`src/rtl/cpu_ram_arb.sv`:
```
// rtl/cpu_ram_arb.sv - two-port round-robin arbiter and cycle sequencer for the 1Kx8 2114 work RAM
module cpu_ram_arb #(
    parameter int unsigned ACC_CYC = 2
) (
    input  logic       CLK,
    input  logic       RST,
    input  logic       CPU_REQ,
    input  logic       CPU_WR,
    input  logic [9:0] CPU_A,
    input  logic [7:0] CPU_DO,
    output logic [7:0] CPU_DI,
    output logic       CPU_ACK,
    output logic       CPU_WAIT_AL,
    input  logic       DMA_REQ,
    input  logic       DMA_WR,
    input  logic [9:0] DMA_A,
    input  logic [7:0] DMA_DO,
    output logic [7:0] DMA_DI,
    output logic       DMA_ACK,
    output logic       RAM_AL,
    output logic       MW_AL,
    output logic [9:0] A,
    output logic [7:0] D_OUT,
    output logic       D_OE,
    input  logic [7:0] D_IN
);
    typedef enum logic [2:0] {
        IDLE,
        SETUP,
        ACCESS,
        HOLD,
        RECOV
    } state_t;

    localparam logic [3:0] ACC_LOAD = 4'(ACC_CYC - 1);

    state_t     state;
    logic [3:0] acc_cnt;
    logic       lat_wr;
    logic       lat_dma;
    logic       last_dma;
    logic       grant_dma;

    // On a tie the port that was not served last wins, so neither side starves.
    always_comb begin
        grant_dma = DMA_REQ && (!CPU_REQ || !last_dma);
    end

    assign CPU_WAIT_AL = ~(CPU_REQ & ~CPU_ACK);

    always_ff @(posedge CLK) begin
        if (RST) begin
            state    <= IDLE;
            acc_cnt  <= 4'd0;
            lat_wr   <= 1'b0;
            lat_dma  <= 1'b0;
            last_dma <= 1'b1;
            RAM_AL   <= 1'b1;
            MW_AL    <= 1'b1;
            A        <= 10'd0;
            D_OUT    <= 8'd0;
            D_OE     <= 1'b0;
            CPU_DI   <= 8'd0;
            DMA_DI   <= 8'd0;
            CPU_ACK  <= 1'b0;
            DMA_ACK  <= 1'b0;
        end else begin
            case (state)
                IDLE: begin
                    if (CPU_REQ || DMA_REQ) begin
                        state    <= SETUP;
                        lat_dma  <= grant_dma;
                        last_dma <= grant_dma;
                        lat_wr   <= grant_dma ? DMA_WR : CPU_WR;
                        A        <= grant_dma ? DMA_A : CPU_A;
                        D_OUT    <= grant_dma ? DMA_DO : CPU_DO;
                        D_OE     <= grant_dma ? DMA_WR : CPU_WR;
                        RAM_AL   <= 1'b0;
                        MW_AL    <= 1'b1;
                    end
                end
                SETUP: begin
                    state   <= ACCESS;
                    acc_cnt <= ACC_LOAD;
                    MW_AL   <= ~lat_wr;
                end
                ACCESS: begin
                    if (acc_cnt == 4'd0) begin
                        state <= HOLD;
                        MW_AL <= 1'b1;
                        if (lat_dma) begin
                            DMA_ACK <= 1'b1;
                        end else begin
                            CPU_ACK <= 1'b1;
                        end
                        // Read data is taken at the end of the last ACCESS cycle.
                        if (!lat_wr) begin
                            if (lat_dma) begin
                                DMA_DI <= D_IN;
                            end else begin
                                CPU_DI <= D_IN;
                            end
                        end
                    end else begin
                        acc_cnt <= acc_cnt - 4'd1;
                    end
                end
                HOLD: begin
                    state   <= RECOV;
                    RAM_AL  <= 1'b1;
                    D_OE    <= 1'b0;
                    CPU_ACK <= 1'b0;
                    DMA_ACK <= 1'b0;
                end
                RECOV: begin
                    state <= IDLE;
                end
                default: begin
                    state <= IDLE;
                end
            endcase
        end
    end
endmodule

```
`config.mk`:
```
export PLATFORM = ihp-sg13g2
export DESIGN_NAME = cpu_ram_arb
export DESIGN_NICKNAME = d
export VERILOG_FILES = /design/src/rtl/cpu_ram_arb.sv
export SDC_FILE = /design/constraint.sdc
export NUM_CORES = 1
export LEC_CHECK = 0
export ABC_AREA = 1
export ABC_CLOCK_PERIOD_IN_PS = 2700
export BUFFER_PORTS_ARGS = -buffer_cell sg13g2_buf_4
export CAP_MARGIN = 10
export CORE_MARGIN = 22
export CORE_UTILIZATION = 33
export DETAILED_ROUTE_END_ITERATION = 10
export GPL_ROUTABILITY_DRIVEN = 1
export GPL_TIMING_DRIVEN = 0
export PLACE_DENSITY = 0.6
export SYNTH_ARGS = -nofsm -noshare
export SYNTH_HDL_FRONTEND = slang
export SYNTH_SLANG_ARGS = --single-unit
```
`constraint.sdc`:
```
create_clock -name CLK -period 2.7 [get_ports CLK]
set_input_delay 0.54 -clock CLK [delete_from_list [all_inputs] [get_ports CLK]]
set_output_delay 0.54 -clock CLK [all_outputs]
set_load 0.05 [all_outputs]
```
`ihp-sg13g2_excerpts/config.mk`:
```
# From ihp-sg13g2/config.mk (excerpt)
# The design's config.mk overrides what is set with ?=.
export DONT_USE_CELLS += \
sg13g2_lgcp_1 \
sg13g2_sighold \
sg13g2_slgcp_1 \
sg13g2_dfrbp_2
export IO_PLACER_V ?= Metal2
export IO_PLACER_H ?= Metal3
export CORE_MARGIN ?= 17.5
export PLACE_DENSITY ?= 0.65
export MIN_ROUTING_LAYER    ?= Metal2
export MAX_ROUTING_LAYER    ?= Metal5
```
`ihp-sg13g2_excerpts/tech.lef`:
```
# From ihp-sg13g2/lef/sg13g2_tech.lef (excerpt)
LAYER Metal1
  TYPE ROUTING ;
  DIRECTION HORIZONTAL ;
  PITCH 0.42 ;
  WIDTH 0.16 ;
END Metal1
LAYER Metal2
  TYPE ROUTING ;
  DIRECTION VERTICAL ;
  PITCH 0.48 ;
  WIDTH 0.20 ;
END Metal2
LAYER Metal3
  TYPE ROUTING ;
  DIRECTION HORIZONTAL ;
  PITCH 0.42 ;
  WIDTH 0.20 ;
END Metal3
LAYER Metal4
  TYPE ROUTING ;
  DIRECTION VERTICAL ;
  PITCH 0.48 ;
  WIDTH 0.20 ;
END Metal4
LAYER Metal5
  TYPE ROUTING ;
  DIRECTION HORIZONTAL ;
  PITCH 0.42 ;
  WIDTH 0.20 ;
END Metal5
# From ihp-sg13g2/lef/sg13g2_stdcell.lef (excerpt)
SITE CoreSite
  CLASS CORE ;
  SIZE 0.48 BY 3.78 ;
END CoreSite
```
`ihp-sg13g2_excerpts/setRC.tcl`:
```
# From ihp-sg13g2/setRC.tcl (excerpt)
# Resistance in kohm and capacitance in pF, per um of wire. Final timing uses extracted values instead.
set_layer_rc -layer Metal2 -resistance 2.53519E-03 -capacitance 1.69121E-04
set_layer_rc -layer Metal3 -resistance 1.54329E-03 -capacitance 1.82832E-04
set_layer_rc -layer Metal4 -resistance 6.31424E-04 -capacitance 1.66454E-04
set_layer_rc -layer Metal5 -resistance 6.84051E-04 -capacitance 8.57431E-05
set_wire_rc -signal -resistance 2.07259E-03 -capacitance 1.73072E-04
set_wire_rc -clock -resistance 2.48603E-03 -capacitance 1.44812E-04
```
`ihp-sg13g2_excerpts/cells.lib`:
```
/* Parts of the Liberty data used for synthesis and timing (excerpt, values as in the source).
   Cells: for some kinds of gate, the type with the most total area after synthesis (run 1). Some
   cells of the worst setup path after synthesis (run 1) are included. Delay tables are given for
   some arcs of that path. Everything else is left out. */
/* ihp-sg13g2/lib/sg13g2_stdcell_typ_1p20V_25C.lib */
library (sg13g2_stdcell_typ_1p20V_25C) {
  delay_model : table_lookup;
  capacitive_load_unit (1,pf);
  leakage_power_unit : "1pW";
  time_unit : "1ns";
  voltage_unit : "1V";
  nom_temperature : 25;
  nom_voltage : 1.2;
  operating_conditions (sg13g2_stdcell_typ_1p20V_25C) {
    process : 1;
    temperature : 25;
    voltage : 1.2;
  }
  lu_table_template (TIMING_DELAY_7x7ds1) {
    variable_1 : input_net_transition;
    variable_2 : total_output_net_capacitance;
  }
  cell (sg13g2_a21oi_1) {
    area : 9.072;
    cell_leakage_power : 114.477;
    pin (Y) {
      direction : "output";
      function : "!((A1*A2)+B1)";
    }
    pin (A1) {
      direction : "input";
      capacitance : 0.00301392;
      rise_capacitance : 0.00298592;
      fall_capacitance : 0.00304192;
    }
    pin (A2) {
      direction : "input";
      capacitance : 0.00304949;
      rise_capacitance : 0.00309582;
      fall_capacitance : 0.00300316;
    }
    pin (B1) {
      direction : "input";
      capacitance : 0.00287829;
      rise_capacitance : 0.0029488;
      fall_capacitance : 0.00280779;
    }
  }
  cell (sg13g2_dfrbpq_1) {
    area : 48.9888;
    cell_leakage_power : 510.516;
    pin (Q) {
      direction : "output";
      function : "IQ";
    }
    pin (CLK) {
      direction : "input";
      capacitance : 0.00276968;
      rise_capacitance : 0.00296935;
      fall_capacitance : 0.00253673;
    }
    pin (D) {
      direction : "input";
      capacitance : 0.00141962;
      rise_capacitance : 0.00140953;
      fall_capacitance : 0.00142972;
    }
    pin (RESET_B) {
      direction : "input";
      capacitance : 0.00508666;
      rise_capacitance : 0.00509659;
      fall_capacitance : 0.00507838;
    }
    ff (IQ,IQN) {
      clear : "RESET_B'";
      clocked_on : "CLK";
      next_state : "D";
    }
  }
  cell (sg13g2_nand2_1) {
    area : 7.2576;
    pin (Y) {
      direction : "output";
      function : "!(A*B)";
      timing () {
        related_pin : "B";
        timing_sense : negative_unate;
        timing_type : combinational;
        cell_fall (TIMING_DELAY_7x7ds1) {
          index_1 ("0.0186, 0.0966, 0.174, 0.3294, 0.6408, 1.263, 2.5074");
          index_2 ("0.001, 0.0234, 0.039, 0.0648, 0.108, 0.18, 0.3");
          values ( \
            "0.0350609, 0.128175, 0.191859, 0.297118, 0.473446, 0.766725, 1.25585", \
            "0.0596944, 0.16506, 0.229528, 0.335047, 0.5114, 0.805367, 1.2942", \
            "0.0739712, 0.196359, 0.264002, 0.370969, 0.547623, 0.84148, 1.33094", \
            "0.0923331, 0.247586, 0.323694, 0.43819, 0.618674, 0.913244, 1.40263", \
            "0.116725, 0.327295, 0.421046, 0.55329, 0.750662, 1.05624, 1.54838", \
            "0.151386, 0.445147, 0.56843, 0.735453, 0.970356, 1.31214, 1.83084", \
            "0.202186, 0.606791, 0.781096, 1.00635, 1.30755, 1.72415, 2.31785" \
          );
        }
      }
    }
    pin (A) {
      direction : "input";
      capacitance : 0.00288593;
      rise_capacitance : 0.00292764;
      fall_capacitance : 0.00284422;
    }
    pin (B) {
      direction : "input";
      capacitance : 0.00297812;
      rise_capacitance : 0.00309603;
      fall_capacitance : 0.0028602;
    }
  }
  cell (sg13g2_nor2_1) {
    area : 7.2576;
    cell_leakage_power : 82.9235;
    pin (Y) {
      direction : "output";
      function : "!(A+B)";
    }
    pin (A) {
      direction : "input";
      capacitance : 0.00304068;
      rise_capacitance : 0.00301218;
      fall_capacitance : 0.00306918;
    }
    pin (B) {
      direction : "input";
      capacitance : 0.00291906;
      rise_capacitance : 0.00299277;
      fall_capacitance : 0.00284534;
    }
  }
}
```
# --- The excerpt's cells in the synthesized netlist (run 1) ---
synth_cell_usage:
  columns: ["cell_type", "n", "total_area_um2"]
  rows:
  - ["dfrbpq_1", 49, 2400.5]
  - ["a21oi_1", 50, 453.6]
  - ["nor2_1", 37, 268.5]
  - ["nand2_1", 35, 254.0]
  - ["types not in the excerpt (18)", 91, 948.9]
  - ["all cells", 262, 4325.5]

# --- Slew, load and delay along the worst setup path after synthesis (run 1) ---
# Ideal clock, no wire load.
synth_path_start:
  path_kind: "in2out"
  port_arrival_ns: 0.5400
synth_path_arcs:
  columns: ["cell_type", "pins", "edges", "input_transition_ns", "load_cap_pF", "cell_delay_ns"]
  rows:
  - ["nand2_1", "B to Y", "rise to fall", 0.0000, 0.0500, 0.2277]
synth_capture:
  arrival_ns: 0.7677
  required_ns: 2.1600
  path_slack_ns: 1.3923

==> results by group, run 1 <==
Setup path
  – Crit-path cells: buf_4 -> nand2_1 -> nand2_1 -> buf_2 -> buf_1 -> buf_1 -> buf_1 -> a21oi_1 -> a21oi_1
  – WP buf/inv: 5
  – Setup CP Type: input port to register
  – Max incr delay on CP: between 0.15 and 0.2 ns
  – Crit path DAT: about 1.6 ns
  – Setup crit start kind: input port
  – Worst Path Required: between 2 and 3 ns
  – Most numerous cell on the critical path: buf_1
  – Crit-path max FO: 8
  – Slowest library cell on the worst path: buf_1
  – CP endpoint kind: register
  – Critical path's top delay family: buffers and inverters

Power and ir drop
  – Pwr dens: ~300 nW/um2
  – Lkg Pwr: 456 nW
  – Pwr Total: roughly 1.8 mW
  – Worst VDD drop: about 2300 uV

Die
  – Die height: roughly 160 um
  – DIE AREA: around 25000 um2
  – Total I/O pin count: 90
  – FP Rows: 30
  – Tapcells: 0
  – Initial Util: around a third
  – Die Wd: ~160 um
  – Core ar.: roughly 13000 um2

Final layout
  – Design Area, Final: around 6200 um2
  – Nets@finish: 474
  – Layout Cells excl Fill: 429
  – Fillers: slightly below 800
  – Final core occ: about 48%
  – Area Growth Syn to Fin: 44.0%
  – Fraction of layout instances using a drive strength above 1: between 30 and 40%
  – Diode count: 0

STA
  – Max-slew headroom: just under 90%
  – Final worst-path cycle share: 53.4%
  – Slew Limit Fails: 0
  – Final setup fails: 0
  – Max-fanout violation count: 0
  – Final hold violation count: 0
  – Tmin final: ~1.4 ns
  – Fin Hold WS: about 0.3 ns
  – Worst Tran Pin Value: roughly 0.27 ns
  – RSZ-0062 raised after global routing: no
  – Clk_skew: roughly 0.0039 ns
  – Final worst setup slack: approximately 1.3 ns
  – Setup TNS: 0 ns
  – Max Clock Freq: ~0.69 GHz

CTS
  – Post-CTS Setup Repair Bufs: 0
  – Post-CTS sizing: 0
  – Cts bufs inserted: 9
  – Skew-Pair Late Insertion Delay: around 0.24 ns
  – CTS root buffer: buf_4
  – Clock transition at the registers of the reported paths: about 0.050 ns
  – CTS Sinks: approximately 50
  – Post-CTS Hold Buffers: 0
  – Max H-tree Level: 3
  – CTS tree: built
  – CTS Buffer Depth: 2

Synthesis
  – Synth Cell Area: between 4000 and 5000 um2
  – Mapped Cells: about 260
  – XOR/XNOR Fraction of Synth Area: 0%
  – Most frequent cell after synthesis: a21oi_1
  – Simple-Gate Fraction of Synth Area: 24.1%
  – Yosys top cell by area: dfrbpq_1
  – Sequential fraction of the synthesis area: a little under three fifths
  – Yosys top cell area share: 55.5%
  – Post-synth top cells: 50 x a21oi_1, 49 x dfrbpq_1, 37 x nor2_1
  – Compound-Gate Fraction of Synth Area: 15.2%
  – Syn Area/Cell: between 15 and 20 um2
  – Largest family of logic cells by synthesized area: simple AND/OR/NAND/NOR gates
  – Synth Flop Type: dfrbpq_1
  – Mux contribution to synthesized area: 0%
  – Ranking of synthesized cells by area: dfrbpq_1 55%, a21oi_1 10%, nor2_1 6.2%, nor3_2 6.0%, nand2_1 5.9%
  – Yosys reg bits: a little under 50
  – YS warnings: 1
  – Distinct cell type count after synthesis: 22

Drt
  – Via density: between 5 and 6
  – 1st-iter DRT viols: between 50 and 60
  – Wire per inst: about 25 um
  – First-pass DRT Iterations: 4
  – Drt drc: 0
  – Vias: between 2k and 2.5k
  – Antenna-violating nets left: 0
  – Final WL: between 10000 and 15000 um

Min path
  – HP Class: register to register

Job
  – Max cap viols: 0

Global route
  – Pin count of the biggest net entering global routing: 9
  – First-pass GRT wire length: ~17000 um
  – Vias in the first global route: between 2k and 2.5k
  – Total GRT Usage: slightly below 6%
  – Congestion Overflow GR: 0
  – Initial antenna violation count: 0

Placement
  – Placed cell areas: between 6000 and 7000 um2
  – DP Worst Slack: 1.03 ns
  – Dpl hpwl: 8770 um
  – Placed Cells: just over 400
  – GP Congestion: ~0.57
  – Port Buf Inserts: roughly 90

Status
  – Status: finished clean
[worst paths after layout]
check                                start          to  slack, ns  cells past startpoint
worst max-delay path               CPU_REQ        A[0]       1.26                      9
worst min-delay path            acc_cnt[3]  acc_cnt[3]       0.30                      2
worst max register to register    state[0]        D_OE       1.37                      8
worst min register to register  acc_cnt[3]  acc_cnt[3]       0.30                      2
[cell families (layout without fill, tap and decap cells)]
family	after synthesis	count (layout)
and+or+nand+nor	113	113
AOI/OAI and AO/OA	72	72
DFF	49	49
buffers and inverters	27	146
other	1	49
[worst min-delay path, delay by kind of cell (launching register included)]
family           cells  cell delay, ns
AO/OA/AOI/OAI        1            0.03
flip-flops           1            0.19
AND/OR/NAND/NOR      1            0.04
[registers in the layout (all words and copies together), names as in the netlist]
| name | flops |
|---|---|
| CPU_ACK | 1 |
| D_OUT | 8 |
| lat_wr | 1 |
| DMA_DI | 8 |
| DMA_ACK | 1 |
| acc_cnt | 4 |
| lat_dma | 1 |
| MW_AL | 1 |
| D_OE | 1 |
| CPU_DI | 8 |
| state | 3 |
| last_dma | 1 |
| RAM_AL | 1 |
| A | 10 |
[metal layers]
layer	GRT usage [%]	wire, um	vias to the layer above
Metal4	0	44	0
Metal2	13.6	5290	980
Metal1	-	-	1200
Metal3	10.3	5290	14
Metal5	0	0	-
[layout make-up]
class                           instances  area [um2]  share of cell area (%)
Inverter                               13        85.3                    1.37
Clock buffer                            9         131                    2.10
Clock inverter                          7        38.1                   0.612
Buffer                                 14         132                    2.13
Sequential cell                        49        2400                    38.5
Timing Repair Buffer                  103        1390                    22.3
Tie cell                               49         356                    5.71
Multi-Input combinational cell        185        1700                    27.3
[cell usage in the layout, fill, tap and decap left out, types with 9 or more instances in the layout]
cell,netlist,layout
a21oi_1,50,50
buf_1,8,23
buf_4,1,98
dfrbpq_1,49,49
inv_1,9,16
nand2_1,35,35
nand3_1,9,9
nor2_1,37,37
nor3_2,16,16
o21ai_1,21,21
tiehi,1,49
[report_power, final]
group | internal [mW] | total, mW | switching [mW]
clock | 0.131 | 0.301 | 0.170
sequential | 1.07 | 1.10 | 0.0303
combinational | 0.158 | 0.411 | 0.254
total | 1.36 | 1.81 | 0.454
(Power assumes the default switching activity.)
==> run 2, diff against run 1 <==
Settings changed: ABC_CLOCK_PERIOD_IN_PS 2700 to 1200, PLACE_DENSITY 0.6 to 0.62.
Clock period 2.7 ns to 1.2 ns, I/O delays scaled along.
==> run 2 against run 1 <==
Worst hold slack worse by 0.12 ns. Critical path type is now register to register. Cell area up 1.0%. Critical path depth down 1. Highest routed layer unchanged. Non-clock buffer count up 4.
==> results by group, run 2 (same netlist as run 1, synthesis figures left out) <==
Placement
  – Port Buf Inserts: 88 (unchanged)
  – GP Congestion: 0.573 (about the same)
  – Placed cell areas: 6060 um2 (unchanged)
  – Dpl hpwl: 8610 um (-1.8%)

Power and ir drop
  – Net Switching: 1.01 mW (+120%)
  – Switching share of power: 24.8% (-0.25 points)
  – Clock network power share: 16.4% (-0.2 points)
  – Pwr dens: 652 nW/um2 (+120%)
  – Sequential share of power: 60.6% (-0.2 points)
  – Worst VDD drop: 11700 uV (+410%)
  – Internal Power: 3.08 mW (+130%)
  – Comb pwr share: 23.0% (+0.3 points)
  – Lkg Pwr: 449 nW (-1.4%)

STA
  – Fin Hold WS: 0.173 ns (-0.125 ns)
  – Max-fanout violation count: 0 (unchanged)
  – Final hold violation count: 0 (unchanged)
  – Max Clock Freq: roughly 0.91 GHz
  – Final worst-path cycle share: between 90% and 100%
  – Final setup fails: 0 (unchanged)
  – Worst Tran Pin Value: 0.255 ns (-0.0132 ns)
  – Clk_skew: 0.00732 ns (+0.00344 ns)
  – Tmin final: ~1.1 ns
  – Slew Limit Fails: 0 (unchanged)
  – Max-slew headroom: 89.8% (+0.53 points)

Final layout
  – Commonest non-fill, non-tap cells in the layout: 101 x buf_4, 50 x a21oi_1, 49 x tiehi
  – Commonest non-fill, non-tap cell in the layout: buf_4
  – Biggest register: A
  – Area Growth Syn to Fin: 45.5%
  – Fraction of layout instances using a drive strength above 1: 32.8% (+2.0 points)
  – Nets@finish: 478 (+0.84%)
  – Design Area, Final: 6290 um2 (+1.0%)
  – Diode count: 0 (unchanged)
  – Max reg flops: 10 (unchanged)

Drt
  – Top layer used by detailed routing: Metal4
  – Wire per inst: 24.2 um (-2.4%)
  – Antenna-violating nets left: 0 (unchanged)
  – Metal2 WL: 5170 um (-2.3%)
  – Final WL: 10500 um (-1.5%)
  – Drt drc: 0 (unchanged)
  – Vias: 2190 (-0.18%)
  – Metal3 WL: 5270 um (-0.36%)
  – Metal4 wire len: 27 um (-39%)
  – Via density: 5.06 (-1.1%)
  – 1st-iter DRT viols: 74 (+25%)
  – First-pass DRT Iterations: 4 (unchanged)

CTS
  – CTS tree: built
  – CTS root buffer: buf_4
  – CTS Buffer Depth: 2 (unchanged)
  – Cts bufs inserted: 9 (unchanged)
  – Clock transition at the registers of the reported paths: 0.05 ns (about the same)
  – Max H-tree Level: 3 (unchanged)
  – Skew-Pair Late Insertion Delay: 0.24 ns (about the same)
  – Post-CTS Hold Buffers: 0 (unchanged)
  – CTS Sinks: 49 (unchanged)

Die
  – Core ar.: 13000 um2 (unchanged)
  – DIE AREA: 25100 um2 (unchanged)
  – Die height: 158 um (unchanged)
  – Total I/O pin count: 90 (unchanged)
  – FP Rows: 30 (unchanged)
  – Die Wd: 158 um (unchanged)
  – Tapcells: 0 (unchanged)
  – Initial Util: 33.4% (unchanged)

Global route
  – First-pass GRT wire length: 16000 um (-3.6%)
  – Total GRT Usage: 5.68% (-0.21 points)
  – Initial antenna violation count: 0 (unchanged)
  – Vias in the first global route: 2392 (-2.4%)
  – Pin count of the biggest net entering global routing: 9 (unchanged)
  – Congestion Overflow GR: 0 (unchanged)

Min path
  – HP Class: input port to register

Setup path
  – Setup crit start kind: register
  – Worst Path Required: 1.32 ns (-1.49 ns)
  – Crit-path max FO: 8 (unchanged)
  – Crit path DAT: 1.22 ns (-0.33 ns)
  – Setup CP Type: register to register
  – CP endpoint kind: register

Status
  – Status: finished clean

Job
  – Max cap viols: 0 (unchanged)
run 2: cell count changes in the layout (fill, tap and decap cells not counted), sizes merged:
cell  previous run  this run
buf            126       130
run 2: worst paths after layout:
check / from / endpoint / slack (ns) / cells after the start
worst min-delay path: DMA_A[9] / A[9] / 0.17 / 3
worst max register to register: state[0] / D_OUT[3] / 0.1 / 8
worst max-delay path: state[0] / D_OUT[3] / 0.1 / 8
worst min register to register: acc_cnt[3] / acc_cnt[3] / 0.30 / 2
run 2: final cells by class:
cell class                 count  area [um2]
buffer                        14         132
clock buffer                   9         131
clock inverter                 7        38.1
fill                         796        6660
inverter                      13        85.3
multi-input combinational    185        1700
sequential                    49        2400
tie                           49         356
timing repair buffer         107        1450
run 2: metal layers:
layer,vias to the layer above,track usage [%]
Metal4,0,0
Metal5,-,0
Metal2,961,12.8
Metal3,16,10.2
Metal1,1213,-
run 2: metrics by stage:
stage / std cells / TNS [ns] / utilization, % / total power, mW / setup WS, ns
2_1_floorplan: 310 / 0 / - / 3.04 / 0.299
3_3_place_gp: 398 / 0 / 45.9 / 3.40 / 0.0867
3_5_place_dp: 413 / -1.20 / 46.8 / 3.44 / -0.140
4_1_cts: 429 / 0 / 48.2 / 4.11 / 0.0254
5_1_grt: 433 / -0.0118 / 48.6 / 4.26 / -0.0108
6_report: 433 / 0 / 48.6 / 4.10 / 0.0974
run 2: repair_timing:
| action | 4_1_cts | 5_1_grt |
|---|---|---|
| setup buffers | 0 | 4 |
| setup endpoints to repair | 13 | 26 |
| resized for setup | 5 | 6 |
| pin swaps | 1 | 2 |
run 2: critical path, cell delays in order (launching register included):
cell and delay [ns]:
dfrbpq_2 0.22, nor2_2 0.10, nand3b_1 0.11, buf_2 0.11
buf_4 0.08, buf_2 0.09, buf_2 0.12, a21oi_1 0.08
a21oi_1 0.07
run 2: power groups by stage:
| stage | logic (mW) | clock network (mW) | registers, mW |
|---|---|---|---|
| CTS | 0.931 | 0.699 | 2.48 |
| global route | 1.02 | 0.754 | 2.49 |
| finish | 0.944 | 0.673 | 2.48 |
| floorplan | 0.315 | 0 | 2.72 |
| detailed placement | 0.923 | 0 | 2.51 |
| global placement | 0.892 | 0 | 2.51 |
==> run 3, diff against run 2 <==
Settings changed: ABC_CLOCK_PERIOD_IN_PS 1200 to 1100, PLACE_DENSITY 0.62 to 0.6.
Clock period 1.2 ns to 1.1 ns, I/O delays scaled along.
==> run 3 against run 2 <==
Final cell count is 3.9% higher. First-iteration DRC count decreased by 5.4%. Wire length increased by 3.7%. Die area did not move. Cell area is 3.4% higher. Clock-buffer cell count unchanged. Non-clock buffer count is 17 higher. Worst setup slack lost 0.035 ns. Sequential power increased by 9.3%. Flip-flop and latch count unchanged. Clock skew down 0.0039 ns.
==> results by group, run 3 (same netlist as run 1, synthesis figures left out) <==
STA
  – Final worst-path cycle share: 94.3% (+2.5 points)
  – Slew Limit Fails: 0 (unchanged)
  – Clk_skew: 0.00342 ns (-0.00390 ns)
  – Max-slew headroom: 89.0% (-0.85 points)
  – Max-fanout violation count: 0 (unchanged)
  – Worst Tran Pin Value: 0.276 ns (+0.0213 ns)
  – Final setup fails: 0 (unchanged)
  – Final hold violation count: 0 (unchanged)
  – Fin Hold WS: 0.155 ns (-0.0186 ns)
  – Tmin final: 1.04 ns (-0.0649 ns)
  – Max Clock Freq: 0.964 GHz (+6.3%)

Global route
  – Initial antenna violation count: 0 (unchanged)
  – First-pass GRT wire length: 16600 um (+4.2%)
  – Total GRT Usage: 5.91% (+0.23 points)
  – Vias in the first global route: 2458 (+2.8%)
  – Congestion Overflow GR: 0 (unchanged)
  – Pin count of the biggest net entering global routing: 9 (unchanged)

Die
  – Total I/O pin count: 90 (unchanged)
  – Die height: 158 um (unchanged)
  – Core ar.: 13000 um2 (unchanged)
  – Die Wd: 158 um (unchanged)
  – Initial Util: 33.4% (unchanged)
  – DIE AREA: 25100 um2 (unchanged)
  – Tapcells: 0 (unchanged)
  – FP Rows: 30 (unchanged)

Final layout
  – Fraction of layout instances using a drive strength above 1: 33.6% (+0.76 points)
  – Design Area, Final: 6510 um2 (+3.4%)
  – Max reg flops: 10 (unchanged)
  – Area Growth Syn to Fin: 50.4%
  – Fillers: 776 (-2.5%)
  – Biggest register: A
  – Diode count: 0 (unchanged)
  – Nets@finish: 495 (+3.6%)
  – Commonest non-fill, non-tap cells in the layout: 102 x buf_4, 49 x tiehi, 49 x a21oi_1
  – Layout Cells excl Fill: 450 (+3.9%)
  – Commonest non-fill, non-tap cell in the layout: buf_4

Setup path
  – Crit path DAT: 1.14 ns (-0.08 ns)
  – Setup CP Type: register to register
  – Crit-path max FO: 8 (unchanged)
  – Worst Path Required: 1.21 ns (-0.11 ns)
  – Setup crit start kind: register
  – CP endpoint kind: register

Drt
  – Via density: 5.00 (-1.1%)
  – First-pass DRT Iterations: 4 (unchanged)
  – Drt drc: 0 (unchanged)
  – Wire per inst: 24.1 um (-0.19%)
  – Antenna-violating nets left: 0 (unchanged)
  – Final WL: 10900 um (+3.7%)
  – Vias: 2250 (+2.7%)
  – 1st-iter DRT viols: 70 (-5.4%)

Placement
  – Dpl hpwl: 8770 um (+1.8%)
  – Placed cell areas: 6060 um2 (unchanged)
  – Port Buf Inserts: 88 (unchanged)
  – Placed Cells: 413 (unchanged)
  – GP Congestion: 0.573 (about the same)

Power and ir drop
  – Lkg Pwr: 442 nW (-1.6%)
  – Worst VDD drop: 5680 uV (-52%)
  – Pwr dens: 698 nW/um2 (+7.1%)

CTS
  – CTS tree: built
  – Post-CTS Hold Buffers: 0 (unchanged)
  – CTS Buffer Depth: 2 (unchanged)
  – Max H-tree Level: 3 (unchanged)
  – CTS Sinks: 49 (unchanged)
  – Clock transition at the registers of the reported paths: 0.05 ns (about the same)
  – CTS root buffer: buf_4
  – Skew-Pair Late Insertion Delay: 0.24 ns (about the same)
  – Cts bufs inserted: 9 (unchanged)

Status
  – Status: finished clean

Min path
  – HP Class: input port to register

Job
  – Max cap viols: 0 (unchanged)
[run 3: changes by cell type in the layout (fill, tap and decap cells not counted), sizes merged]
cell,before,now
buf,130,147
[run 3: final cells by class]
type / instances / area (um2) / share of cell area, %
Sequential cell: 49 / 2410 / 37.0
Multi-Input combinational cell: 185 / 1710 / 26.2
Timing Repair Buffer: 124 / 1640 / 25.2
Inverter: 13 / 92.5 / 1.42
Buffer: 14 / 134 / 2.06
Clock inverter: 7 / 38.1 / 0.586
Tie cell: 49 / 356 / 5.47
Clock buffer: 9 / 131 / 2.01
[run 3: worst paths after layout]
path                              endpoint  cells after the start  startpoint  slack [ns]
worst min-delay path              D_OUT[0]                      3   DMA_DO[0]        0.15
worst max register to register        D_OE                      9    state[1]        0.06
worst min register to register  acc_cnt[3]                      2  acc_cnt[3]        0.30
worst max-delay path                  D_OE                      9    state[1]        0.06
[run 3: metrics by stage]
| stage | setup slack, ns | power (mW) | util, % | TNS, ns |
|---|---|---|---|---|
| 2_1_floorplan | 0.199 | 3.32 | - | 0 |
| 3_3_place_gp | -0.0118 | 3.72 | 45.9 | -0.0245 |
| 3_5_place_dp | -0.254 | 3.76 | 46.8 | -4.06 |
| 4_1_cts | -0.0138 | 4.53 | 48.8 | -0.0138 |
| 5_1_grt | -0.00647 | 4.74 | 50.2 | -0.00817 |
| 6_report | 0.0623 | 4.54 | 50.2 | 0 |
[run 3: metal layers]
| layer | wire length [um] | GRT usage, % | vias up | share of wire, % |
|---|---|---|---|---|
| Metal5 | 0 | 0 | - | 0 |
| Metal1 | - | - | 1243 | - |
| Metal2 | 5440 | 13.7 | 985 | 50 |
| Metal4 | 69 | 0 | 0 | 0.64 |
| Metal3 | 5340 | 10.3 | 22 | 49 |
[run 3: power breakdown]
part	switching (mW)	internal, mW	total [mW]
Sequential	0.0703	2.64	2.71
Clock	0.413	0.321	0.734
Combinational	0.647	0.452	1.10
Total	1.13	3.41	4.54
[run 3: repair_timing]
item / in CTS / in global routing
gates cloned: 0 / 0
setup buffers: 6 / 15
gates resized for setup: 14 / 16
pin swaps: 4 / 8
endpoints found under the setup margin: 39 / 39
[run 3: worst max-delay path, cell delays in order, from the launching register on]
cell,delay [ns]
dfrbpq_2,0.20
inv_1,0.06
nand3b_1,0.10
buf_2,0.11
inv_2,0.05
buf_8,0.07
buf_8,0.08
nand3_1,0.07
buf_4,0.09
a21oi_1,0.07
